[config.mk]
export PLATFORM = ihp-sg13g2
export DESIGN_NAME = trapez_peak_sampler
export DESIGN_NICKNAME = d
export VERILOG_FILES = /design/src/rtl/trapez_peak_sampler.sv
export SDC_FILE = /design/constraint.sdc
export NUM_CORES = 1
export LEC_CHECK = 0
export BUFFER_PORTS_ARGS = -buffer_cell sg13g2_buf_2
export CAP_MARGIN = 20
export CORE_ASPECT_RATIO = 1.1
export CORE_MARGIN = 24
export CORE_UTILIZATION = 40
export DETAILED_ROUTE_END_ITERATION = 7
export PLACE_DENSITY = 0.58
export RECOVER_POWER = 50
export SETUP_SLACK_MARGIN = 0.4
export SLEW_MARGIN = 30
export SYNTH_ARGS = -nofsm -noshare
export SYNTH_HDL_FRONTEND = slang
export SYNTH_SLANG_ARGS = --single-unit
[constraint.sdc]
create_clock -name clk -period 3.2 [get_ports clk]
set_input_delay 0.16 -clock clk [delete_from_list [all_inputs] [get_ports clk]]
set_output_delay 0.16 -clock clk [all_outputs]
set_load 0.05 [all_outputs]
[src/rtl/trapez_peak_sampler.sv]
// Trapezoid flat-top peak sampler: threshold trigger, N-sample average, pile-up flags.
// Optional crossing timestamp enabled by TRAPEZ_PEAK_TIMESTAMP_EN.
module trapez_peak_sampler #(
   parameter int DATA_W   = 16,
   parameter int WIDTH_W  = 12,
   parameter int AVG_LOG2 = 2,
   parameter int TIME_W   = 32
) (
   input  logic               clk,
   input  logic               reset,
   input  logic               enable,
   input  logic [DATA_W-1:0]  shaper_data,
   input  logic [DATA_W-1:0]  threshold,
   input  logic [WIDTH_W-1:0] flat_delay,
   input  logic [WIDTH_W-1:0] max_width,
   output logic [DATA_W-1:0]  energy,
   output logic [1:0]         status,
   output logic               energy_valid,
   output logic [TIME_W-1:0]  event_time
);

   localparam int SUM_W = DATA_W + AVG_LOG2;
   localparam int WIN_W = AVG_LOG2 + 1;
   localparam logic [WIN_W-1:0] WIN_LAST =
      WIN_W'((1 << AVG_LOG2) - 1);
   localparam bit ONE_SAMPLE = (AVG_LOG2 == 0);

   typedef enum logic [2:0] {
      IDLE,
      RISE,
      FLAT,
      FALL,
      DONE
   } state_t;

   state_t              state_q, state_d;
   logic [DATA_W-1:0]   thr_q, thr_d;
   logic [WIDTH_W-1:0]  fd_q, fd_d;
   logic [WIDTH_W-1:0]  mw_q, mw_d;
   logic [WIDTH_W-1:0]  idx_q, idx_d;
   logic [WIDTH_W-1:0]  width_q, width_d;
   logic [WIN_W-1:0]    win_q, win_d;
   logic signed [SUM_W-1:0] acc_q, acc_d;
   logic [DATA_W-1:0]   energy_q, energy_d;
   logic [1:0]          status_q, status_d;
   logic                valid_q, valid_d;

   logic [DATA_W-1:0]   thr_use;
   logic                above;
   logic signed [SUM_W-1:0] samp_x;
   logic signed [SUM_W-1:0] acc_sum;
   logic [WIDTH_W-1:0]  width_inc;
   logic                fin;
   logic                fin_short;

`ifdef TRAPEZ_PEAK_TIMESTAMP_EN
   logic [TIME_W-1:0]   ts_q, ts_d;
   logic [TIME_W-1:0]   evl_q, evl_d;
   logic [TIME_W-1:0]   evt_q, evt_d;
`endif

   // Trigger compare uses live threshold only while waiting for a crossing.
   always_comb begin
      thr_use   = (state_q == IDLE) ? threshold : thr_q;
      above     = $signed(shaper_data) > $signed(thr_use);
      samp_x    = SUM_W'($signed(shaper_data));
      acc_sum   = acc_q + samp_x;
      width_inc = (width_q == '1) ? width_q : width_q + 1'b1;
   end

   // Pulse FSM next-state, accumulation and result capture.
   always_comb begin
      state_d   = state_q;
      thr_d     = thr_q;
      fd_d      = fd_q;
      mw_d      = mw_q;
      idx_d     = idx_q;
      width_d   = width_q;
      win_d     = win_q;
      acc_d     = acc_q;
      energy_d  = energy_q;
      status_d  = status_q;
      valid_d   = 1'b0;
      fin       = 1'b0;
      fin_short = 1'b0;
`ifdef TRAPEZ_PEAK_TIMESTAMP_EN
      ts_d      = ts_q + 1'b1;
      evl_d     = evl_q;
      evt_d     = evt_q;
`endif
      if (!enable) begin
         state_d = IDLE;
         acc_d   = '0;
         win_d   = '0;
         idx_d   = '0;
         width_d = '0;
      end else begin
         unique case (state_q)
            IDLE: begin
               if (above) begin
                  thr_d   = threshold;
                  fd_d    = flat_delay;
                  mw_d    = max_width;
                  width_d = WIDTH_W'(1);
`ifdef TRAPEZ_PEAK_TIMESTAMP_EN
                  evl_d   = ts_q;
`endif
                  if (flat_delay == '0) begin
                     acc_d   = samp_x;
                     win_d   = WIN_W'(1);
                     state_d = ONE_SAMPLE ? FALL : FLAT;
                  end else begin
                     acc_d   = '0;
                     win_d   = '0;
                     idx_d   = WIDTH_W'(1);
                     state_d = RISE;
                  end
               end
            end
            RISE: begin
               if (!above) begin
                  fin       = 1'b1;
                  fin_short = 1'b1;
               end else begin
                  width_d = width_inc;
                  if (idx_q == fd_q) begin
                     acc_d   = samp_x;
                     win_d   = WIN_W'(1);
                     state_d = ONE_SAMPLE ? FALL : FLAT;
                  end else begin
                     idx_d = idx_q + 1'b1;
                  end
               end
            end
            FLAT: begin
               if (!above) begin
                  fin       = 1'b1;
                  fin_short = 1'b1;
               end else begin
                  width_d = width_inc;
                  acc_d   = acc_sum;
                  win_d   = win_q + 1'b1;
                  if (win_q == WIN_LAST) begin
                     state_d = FALL;
                  end
               end
            end
            FALL: begin
               if (!above) begin
                  fin = 1'b1;
               end else begin
                  width_d = width_inc;
               end
            end
            DONE: begin
               state_d = IDLE;
               acc_d   = '0;
               win_d   = '0;
               idx_d   = '0;
               width_d = '0;
            end
            default: begin
               state_d = IDLE;
            end
         endcase
         if (fin) begin
            state_d  = DONE;
            valid_d  = 1'b1;
            status_d = {(width_q > mw_q), fin_short};
            energy_d = fin_short ? '0 :
                       acc_q[SUM_W-1:AVG_LOG2];
`ifdef TRAPEZ_PEAK_TIMESTAMP_EN
            evt_d    = evl_q;
`endif
         end
      end
   end

   // State and output registers with asynchronous clear.
   always_ff @(posedge clk or negedge reset) begin
      if (!reset) begin
         state_q  <= IDLE;
         thr_q    <= '0;
         fd_q     <= '0;
         mw_q     <= '0;
         idx_q    <= '0;
         width_q  <= '0;
         win_q    <= '0;
         acc_q    <= '0;
         energy_q <= '0;
         status_q <= '0;
         valid_q  <= 1'b0;
`ifdef TRAPEZ_PEAK_TIMESTAMP_EN
         ts_q     <= '0;
         evl_q    <= '0;
         evt_q    <= '0;
`endif
      end else begin
         state_q  <= state_d;
         thr_q    <= thr_d;
         fd_q     <= fd_d;
         mw_q     <= mw_d;
         idx_q    <= idx_d;
         width_q  <= width_d;
         win_q    <= win_d;
         acc_q    <= acc_d;
         energy_q <= energy_d;
         status_q <= status_d;
         valid_q  <= valid_d;
`ifdef TRAPEZ_PEAK_TIMESTAMP_EN
         ts_q     <= ts_d;
         evl_q    <= evl_d;
         evt_q    <= evt_d;
`endif
      end
   end

   assign energy       = energy_q;
   assign status       = status_q;
   assign energy_valid = valid_q;
`ifdef TRAPEZ_PEAK_TIMESTAMP_EN
   assign event_time   = evt_q;
`else
   assign event_time   = '0;
`endif

endmodule

==> flow_summary_export.csv, run 1 <==
group,metric,value,unit
status,outcome,"finished, violations left",
status,violations,"fanout limit",
synthesis,synthTopCellsByArea,"dfrbpq_1 (41%), mux2_1 (8.5%), o21ai_1 (7.1%), buf_1 (3.8%), nand2_1 (3.2%)",
critical_path,start_kind,"flip-flop",
critical_path,startpoint,"state_q[1]",
critical_path,rr_startpoint,"state_q[1]",
routing,drt_iter0_drc,240,
routing,antenna_left,0,
synthesis,syn-cell-area,12800,µm²
cells_and_area,final_cell_mix,"dfrbpq_1 (107), o21ai_1 (100), buf_1 (73)",
floorplanning,std_cell_rows,48,
pwr,finalPower,5080,µW
pwr,ir_drop,0.00508,V
cells_and_area,nNetsFinal,994,
pwr,power_density,363,nW/µm²
pwr,clkPwrFrac,22.5,%
place,postPlaceCellArea,13200,µm²
routing,drt_first_pass_iters,4,
cells_and_area,design_area,14000,µm²
global_routing,antenna_found_initial,0,
sta,fmax,393,MHz
clocking,htreeDepth,4,
critical_path,path_common_cell,"a21o_1",
floorplanning,die-width,218,µm
place,globalplace.congestion,0.518,
global_routing,overflow,0,
synthesis,synth_ff_type,"dfrbpq_1",
synthesis,yosysWarnings,1,
routing,wl_metal4,345,µm
critical_path,critPathKind,"flip-flop to flip-flop",
critical_path,worstPathRequired,3380,ps
critical_path,cp-endpoint,"width_q[6]",
cells_and_area,fillCellCount,1883,
clocking,cts_made_buffers,17,
critical_path,crit_fanout,8,
synthesis,synth_top_area_cell,"dfrbpq_1",
clocking,clock_path_buffers,2,
clocking,clock_sinks,107,
routing,drc,0,
sta,hold_violations,0,
pwr,p_seq_share,49.9,%
sta,holdWs,19.7,ps
routing,wire_per_inst,25.5,µm
synthesis,synth-seq-area-share,41.0,%
global_routing,track_usage,6.28,%
sta,fin_skew,9.17,ps
synthesis,ys_seq_elements,107,
pwr,comb_power_share,27.6,%
cells_and_area,syn2layout_area_growth,9.29,%
cells_and_area,drive_gt1_share,10.8,%
critical_path,max_stage_delay,240,ps
global_routing,grt_max_degree,17,
routing,vias,5634,
sta,setup_viol,0,
min_path,hold_class,"input port to flip-flop",
clocking,clk_latency,310,ps
sta,fin_crit_sh,79.6,%
pwr,switching_share,26.4,%
critical_path,path_cells,"nor3_2, buf_2, buf_8, mux2_2, a22oi_1, nand2_1, a21oi_1, a21o_1, a221oi_1, o21ai_1, a21o_1, buf_1, nand2_1, nor4_1, a21o_1",
critical_path,critPathSlowestCell,"dfrbpq_1",
min_path,min-delay-start,"max_width[3]",
floorplanning,io_pins,110,
critical_path,rr_worst_depth,15,
synthesis,syn_inst,843,
routing,finalWirelength,23900,µm
floorplanning,die_area,51400,µm²
place,port-buffer-count,77,
critical_path,r2r_setup_slack,650,ps
place,hpwl,19300,µm
clocking,cts_tree,"done",
floorplanning,start_util,41.4,%
cells_and_area,layout_commonest_cell,"dfrbpq_1",
sta,fin_crit,2550,ps
routing,wl_metal2,12900,µm
synthesis,netlist-cell-type-count,38,
critical_path,cp.arrival,2730,ps
clocking,clk_pin_slew_worst_paths,30,ps
sta,slew_violations,0,
sta,rsz0062_at_grt,"false",
floorplanning,tap_cells,0,
critical_path,endpoint_kind,"flip-flop",
synthesis,synth.top_cell.area_share,41.0,%
sta,tightest_slew,464,ps
pwr,internal_power,3730,µW
floorplanning,die_height,235,µm
synthesis,syn_avg_cell_area,15.2,µm²
routing,wl_metal3,10700,µm
clocking,cts_root_buf,"buf_8",
pwr,cellLeakagePower,1.12,µW
floorplanning,core,30800,µm²
cells_and_area,n_antenna_cell,0,
sta,slew_headroom,81.5,%
global_routing,grt_pass1_wl,37400,µm
sta,drv_fanout,1,
routing,viasPerCell,6.01,
pwr,p_sw,1340,µW
flow_run,drv_cap,0,
sta,setup_tns,0,ps
critical_path,r2r-end,"width_q[6]",
global_routing,grt_pass1_vias,5838,
[registers in the layout, summed over array words and instances, names as in the netlist, 12 cells and up]
name / cells
acc_q: 18
thr_q: 16
fd_q: 12
idx_q: 12
mw_q: 12
energy: 16
width_q: 12
[routing by layer]
layer   GRT usage (%)  vias up  part of all wire (%)
Metal1              -     3083                     -
Metal2           15.2     2484                    54
Metal3           10.4       67                    45
Metal4         0.0345        0                   1.4
Metal5              0        -                     0
[kinds of logic after synthesis]
kind of cell	count (synthesis)	share of synthesized area, %
simple gates	268	18.8
compound gates	198	15.5
mux	64	9.15
flops	107	41.0
other cells	1	0.0568
xor+xnor	45	5.11
buf+inv	160	10.4
[how the worst min path moves through the flow]
stage / end / depth (start not counted)
after floorplan: acc_q[0] / 0
after global placement: energy[3] / 2
final: mw_q[3] / 3
after detailed placement: energy[8] / 2
after global routing: mw_q[8] / 2
after CTS: mw_q[8] / 2
[through the flow]
step	utilization, %	cells	setup WS, ps
after floorplan	-	874	986
after global placement	42.7	909	433
after global routing	45.3	938	426
after CTS	45.2	932	423
final	45.3	938	653
after detailed placement	42.7	909	369
[power by group through the flow]
stage / Combinational (µW) / Sequential, µW / Clock [µW]
5_1_grt: 1550 / 2570 / 1220
3_3_place_gp: 1410 / 2550 / 0
6_report: 1400 / 2530 / 1140
2_1_floorplan: 1080 / 2640 / 0
3_5_place_dp: 1410 / 2560 / 0
4_1_cts: 1420 / 2540 / 1160
[layout make-up]
cell class	instances	area (µm²)	area share, %
multi-input combinational	575	6210	44.5
sequential	107	5240	37.5
timing repair buffer	140	1160	8.34
clock buffer	17	749	5.37
inverter	62	339	2.43
tie	32	232	1.66
clock inverter	5	27.2	0.195
[cells in the mapped netlist, drive strengths merged (11+ instances only)]
master,n
dfrbpq,107
a21o,19
nand2,58
a22oi,24
xnor2,27
nor2b,12
nor3,26
nand3,34
buf,98
or2,13
o21ai,100
and2,21
mux2,64
a21oi,48
nand2b,11
inv,62
xor2,18
nor2,47
[repair_timing]
| action | CTS | global route |
|---|---|---|
| pin swaps | 1 | 4 |
| hold endpoints to repair | 0 | 1 |
| setup endpoints to repair | 6 | 67 |
| hold buffers | 0 | 1 |
| setup buffers | 1 | 5 |
| gates resized for setup | 1 | 2 |
[critical path: cells and delay by family, from the launching register on]
kind	cells	cell delay (ps)
AO/OA/AOI/OAI	7	960
buffers and inverters	3	450
flip-flops	1	240
multiplexers	1	190
AND/OR/NAND/NOR	4	580
Power figures use the tool's default switching activity.
==> run 2, diff against run 1 <==
Clock period 3.2 ns to 2.4 ns, I/O delays scaled along.
==> run 2 against run 1 <==
  * The flow still finishes with violations (fanout limit)
  * Clock power up 39%
  * First-iteration DRC count up 8.8%
  * Clock skew down 2.9 ps
  * Final area up 17%
  * Final cell count up 11%
  * Largest cell class unchanged
  * Largest power group unchanged
==> flow_summary_export.csv, run 2 (synthesis results as in run 1) <==
group,metric,value,unit
global_routing,metal2_usage,17.5,%
floorplanning,die-width,218,µm
cells_and_area,design_area,16300,µm²
floorplanning,die_area,51400,µm²
cells_and_area,drive_gt1_share,21.0,%
status,violations,"fanout limit",
min_path,hold_class,"input port to flip-flop",
critical_path,rr_worst_depth,16,
sta,rsz0062_at_grt,"true",
cells_and_area,largest_reg_flops,18,
cells_and_area,final_cells,1040,
cells_and_area,syn2layout_area_growth,27.5,%
floorplanning,tap_cells,0,
cells_and_area,nNetsFinal,1086,
critical_path,r2r_setup_slack,160,ps
clocking,clk_latency,300,ps
sta,fmax,447,MHz
clocking,cts_root_buf,"buf_8",
critical_path,cp-endpoint,"idx_q[9]",
global_routing,gr-max-usage-layer,"Metal2",
floorplanning,std_cell_rows,48,
global_routing,track_usage,6.82,%
sta,slew_headroom,86.5,%
global_routing,antenna_found_initial,0,
critical_path,cp.arrival,2420,ps
clocking,clock_sinks,107,
pwr,cellLeakagePower,1.03,µW
sta,fin_skew,6.28,ps
critical_path,startpoint,"state_q[0]",
place,hpwl,19700,µm
cells_and_area,layout_commonest_cell,"dfrbpq_1",
global_routing,grt_pass1_vias,6088,
cells_and_area,n_antenna_cell,0,
sta,tightest_slew,339,ps
flow_run,drv_cap,0,
routing,wire_per_inst,25.4,µm
clocking,cts_made_buffers,17,
sta,slew_violations,0,
cells_and_area,regMostFlops,"acc_q",
global_routing,overflow,0,
sta,drv_fanout,1,
sta,hold_violations,0,
sta,holdWs,24.8,ps
clocking,clk_pin_slew_worst_paths,30,ps
routing,antenna_left,0,
cells_and_area,fillCellCount,1729,
place,postPlaceCellArea,13400,µm²
sta,setup_tns,0,ps
clocking,cts_tree,"done",
critical_path,crit_fanout,8,
routing,vias,6071,
routing,drc,0,
sta,fin_crit_sh,93.2,%
floorplanning,core,30800,µm²
critical_path,r2r-end,"idx_q[9]",
critical_path,critPathKind,"flip-flop to flip-flop",
routing,drt_first_pass_iters,4,
floorplanning,io_pins,110,
place,globalplace.congestion,0.521,
clocking,clock_path_buffers,2,
floorplanning,die_height,235,µm
critical_path,endpoint_kind,"flip-flop",
global_routing,grt_max_degree,17,
place,port-buffer-count,77,
global_routing,use_metal3,10.5,%
critical_path,start_kind,"flip-flop",
cells_and_area,final_cell_mix,"dfrbpq_1 (102), o21ai_1 (100), buf_1 (88)",
sta,setup_viol,0,
routing,drt_iter0_drc,261,
global_routing,grtUsagemetal4,0.155,%
place,place_inst,921,
min_path,holdPathStages,2,
sta,fin_crit,2240,ps
clocking,htreeDepth,4,
critical_path,worstPathRequired,2580,ps
pwr,ir_drop,0.00818,V
routing,viasPerCell,5.84,
pwr,power_density,472,nW/µm²
status,outcome,"finished, violations left",
global_routing,grt_pass1_wl,40500,µm
floorplanning,start_util,41.4,%
routing,finalWirelength,26500,µm
critical_path,rr_startpoint,"state_q[0]",
==> run 2: changes by cell type in the layout (fill, tap and decap cells not counted), moves of 15 or more <==
cell,before,now
buf_1,73,88
buf_16,16,33
buf_2,64,83
buf_8,2,26
dlygate4sd3_1,1,27
==> run 2: layout make-up <==
cell class                      count  area (µm²)  share of cell area (%)
Inverter                           62         339                    2.08
Multi-Input combinational cell    575        6470                    39.7
Clock inverter                      5        27.2                   0.167
Timing Repair Buffer              232        3150                    19.3
Clock buffer                       27         822                    5.05
Tie cell                           32         232                    1.43
Sequential cell                   107        5250                    32.2
==> run 2: routing by layer <==
layer	wire length, µm	vias to the layer above	share of wire (%)
Metal5	0	-	0
Metal1	-	3284	-
Metal4	867	0	3.3
Metal2	14600	2647	55
Metal3	11000	140	42
==> run 2: through the flow <==
stage | worst slack [ps] | utilization (%) | power (µW)
3_3_place_gp | 129 | 43.5 | 5370
6_report | 163 | 52.8 | 7680
3_5_place_dp | 77.1 | 43.5 | 5390
5_1_grt | 20.6 | 52.8 | 8060
4_1_cts | 229 | 51.5 | 7580
2_1_floorplan | 258 | - | 5040
==> run 2: worst min path at each step <==
stage                     slack (ps)           from   endpoint
after CTS                          2  flat_delay[8]    fd_q[8]
after global placement           280   max_width[5]    mw_q[5]
final                             20  flat_delay[8]    fd_q[8]
after global routing               1   threshold[0]   thr_q[0]
after floorplan                  220          reset   acc_q[0]
after detailed placement         290      energy[2]  energy[2]
==> run 2: where the power goes <==
group	total (µW)	switching, µW	internal [µW]
clock network	1590	541	1050
registers	3390	232	3160
logic	2700	1240	1460
total	7680	2010	5670
==> run 2: repair_timing <==
| item | 4_1_cts | 5_1_grt |
|---|---|---|
| hold buffers | 22 | 5 |
| gates resized for setup | 102 | 37 |
| pin swaps | 55 | 24 |
| setup endpoints to repair | 103 | 107 |
| setup buffers | 47 | 13 |
| endpoints found under the hold margin | 22 | 5 |
==> run 2: worst max-delay path: stages, from the launching register on <==
cell and delay [ps]:
dfrbpq_1 180, nor3_2 130, buf_8 120, buf_1 70, mux2_1 170, or2_1 120
nand4_1 70, buf_1 90, nor4_2 50, mux2_1 120, or2_2 150, or4_1 240
a21oi_2 100, o21ai_1 120, buf_1 100, nor3_2 100, mux2_1 180
==> run 3, diff against run 2 <==
Settings changed: ABC_AREA set to 1, CORE_UTILIZATION 40 to 45, PLACE_DENSITY 0.58 to 0.65.
==> run 3 against run 2 <==
  * Largest power group is now combinational cells
  * Largest cell class unchanged
  * Critical path depth is 7 higher
  * Final area is 2.1% lower
  * Global-route usage is 0.61 points higher
  * Hold slack worse by 11 ps
  * The run still ends with fanout limit unresolved
  * Synthesized cell count is 5.7% higher
  * Final cell count is 7.6% higher
  * Via count is 2.2% higher
  * Critical endpoint is now win_q[0]
==> flow_summary_export.csv, run 3 <==
group,metric,value,unit
synthesis,syn_inst,891,
clocking,cts_made_buffers,17,
cells_and_area,seqCellArea,5250,µm²
sta,tightest_slew,607,ps
status,violations,"fanout limit",
cells_and_area,drive_gt1_share,23.4,%
clocking,clk_pin_slew_worst_paths,30,ps
synthesis,ys_seq_elements,107,
cells_and_area,multi_input_area,5710,µm²
sta,holdWs,13.6,ps
floorplanning,core,25900,µm²
sta,fin_skew,17.3,ps
cells_and_area,syn2layout_area_growth,33.0,%
min_path,hold_class,"input port to flip-flop",
critical_path,path_cells,"nor2_2, nand2_2, buf_8, nand2_2, o21ai_1, o21ai_1, nand2_1, nand3_1, nand2_1, nand2_2, nand2_2, nand2_2, nand2_2, a21oi_2, o21ai_1, nand2_2, nand2_2, a221oi_1, nand2_2, buf_8, buf_1, buf_8, mux2_1",
place,globalplace.congestion,0.519,
critical_path,critPathKind,"flip-flop to flip-flop",
place,port-buffer-count,77,
routing,wire_per_inst,22.9,µm
global_routing,antenna_found_initial,0,
synthesis,syn-cell-area,12000,µm²
synthesis,synth-compound-area-share,15.1,%
critical_path,path_common_cell,"nand2_2",
synthesis,syn_avg_cell_area,13.5,µm²
synthesis,synth_comb_area_leader,"simple AND/OR/NAND/NOR gates",
routing,vias,6207,
critical_path,max_stage_delay,190,ps
critical_path,crit_fanout,6,
synthesis,netlist-cell-type-count,33,
synthesis,synthTopCellsByArea,"dfrbpq_1 (44%), nand2_1 (9.6%), o21ai_1 (6.0%), inv_1 (5.7%), nor2_1 (5.1%)",
pwr,ir_drop,0.0242,V
sta,fin_crit,2220,ps
pwr,cellLeakagePower,0.741,µW
flow_run,drv_cap,0,
cells_and_area,final_cell_mix,"nand2_1 (138), inv_1 (125), dfrbpq_1 (103)",
clocking,cts_tree,"done",
synthesis,muxShareOfSynthArea,2.42,%
floorplanning,std_cell_rows,44,
place,dp_slack,37.1,ps
routing,viasPerCell,5.55,
sta,setup_viol,0,
synthesis,synth.cells.most_frequent,"nand2_1 (159), inv_1 (125), dfrbpq_1 (107), nor2_1 (85), o21ai_1 (79)",
cells_and_area,largest_reg_flops,18,
routing,antenna_left,0,
synthesis,synth_ff_type,"dfrbpq_1",
clocking,clock_sinks,107,
pwr,power_density,580,nW/µm²
routing,drt_first_pass_iters,4,
min_path,min-delay-start,"threshold[6]",
critical_path,rr_startpoint,"state_q[1]",
sta,setup_tns,0,ps
cells_and_area,layout_commonest_cell,"nand2_1",
clocking,clk_latency,310,ps
sta,rsz0062_at_grt,"true",
status,outcome,"finished, violations left",
sta,hold_violations,0,
place,hpwl,19400,µm
clocking,clock_path_buffers,2,
cells_and_area,final_cells,1119,
global_routing,grt_pass1_vias,6177,
sta,slew_headroom,75.8,%
cells_and_area,nNetsFinal,1175,
sta,setup_ws,185,ps
floorplanning,tap_cells,0,
critical_path,rr_worst_depth,23,
sta,drv_fanout,1,
min_path,holdPathStages,3,
critical_path,cp.arrival,2410,ps
min_path,hold_end,"thr_q[6]",
synthesis,synth.top_cell.area_share,43.7,%
sta,fin_crit_sh,92.3,%
routing,drc,0,
sta,slew_violations,0,
cells_and_area,n_antenna_cell,0,
cells_and_area,postLayoutCoreUtil,61.6,%
critical_path,worstPathRequired,2590,ps
critical_path,r2r_setup_slack,180,ps
global_routing,grt_max_degree,17,
routing,finalWirelength,25700,µm
global_routing,track_usage,7.42,%
synthesis,yosysWarnings,1,
global_routing,overflow,0,
critical_path,start_kind,"flip-flop",
floorplanning,io_pins,110,
floorplanning,die_area,44600,µm²
synthesis,synth_top_area_cell,"dfrbpq_1",
clocking,cts_root_buf,"buf_8",
clocking,htreeDepth,4,
cells_and_area,fillCellCount,1362,
critical_path,endpoint_kind,"flip-flop",
routing,drt_iter0_drc,309,
cells_and_area,regMostFlops,"acc_q",
sta,fmax,451,MHz
floorplanning,start_util,46.4,%
synthesis,yosys.area_share.simple,25.5,%
global_routing,grt_pass1_wl,38600,µm
critical_path,r2r-end,"win_q[0]",
synthesis,yosysMostFrequentCell,"nand2_1",
synthesis,synth-seq-area-share,43.7,%
critical_path,critPathSlowestCell,"dfrbpq_2",
floorplanning,die_height,219,µm
floorplanning,die-width,204,µm
synthesis,yosys.area_share.xor_xnor,2.06,%
place,place_inst,1006,
run 3: final cells by class:
type | count | area share [%]
Multi-Input combinational cell | 588 | 35.8
Sequential cell | 107 | 32.9
Clock buffer | 17 | 4.70
Inverter | 135 | 4.96
Tie cell | 32 | 1.46
Timing Repair Buffer | 235 | 20.0
Clock inverter | 5 | 0.171
run 3: critical path, delay by kind of cell, from the launching register on:
kind	cells	cell delay (ps)
AOI/OAI and AO/OA	5	580
muxes	1	120
DFF	1	190
and+or+nand+nor	13	830
buffers and inverters	4	400
run 3: logic make-up (layout without fill, tap and decap cells):
kind of cell / Yosys count / after routing
buffers and inverters: 195 / 392
xor gates and xnor gates: 17 / 17
other: 1 / 32
DFF: 107 / 107
muxes: 16 / 16
and+or+nand+nor: 372 / 372
AOI/OAI and AO/OA: 183 / 183
run 3: metal layers:
layer   track usage, %  wire, µm
Metal2            19.0     14100
Metal3            11.4     10500
Metal4           0.177      1100
Metal5               0         0
run 3: how the worst max path moves through the flow:
stage	slack (ps)	depth (start not counted)	endpoint	start
floorplan	370	23	width_q[10]	state_q[0]
global placement	100	25	width_q[2]	state_q[0]
detailed placement	40	23	width_q[3]	state_q[0]
CTS	220	23	width_q[2]	state_q[0]
global route	30	23	width_q[1]	state_q[0]
finish	180	23	win_q[0]	state_q[1]
run 3: power by group:
group / switching (µW) / total (µW) / internal (µW)
Sequential: 241 / 3530 / 3290
Combinational: 2010 / 4180 / 2170
Clock: 521 / 1530 / 1010
run 3: timing repair:
| item | 4_1_cts | 5_1_grt |
|---|---|---|
| resized for setup | 88 | 102 |
| hold buffers | 22 | 2 |
| pin swaps | 31 | 25 |
| endpoints found under the hold margin | 22 | 2 |
| endpoints found under the setup margin | 103 | 107 |
| setup buffers | 38 | 29 |
run 3: through the flow:
stage	area (µm²)	power (µW)
after floorplan	12200	5510
after global placement	12900	6130
after detailed placement	12900	6160
after CTS	14800	8340
after global routing	15900	9750
final	15900	9240
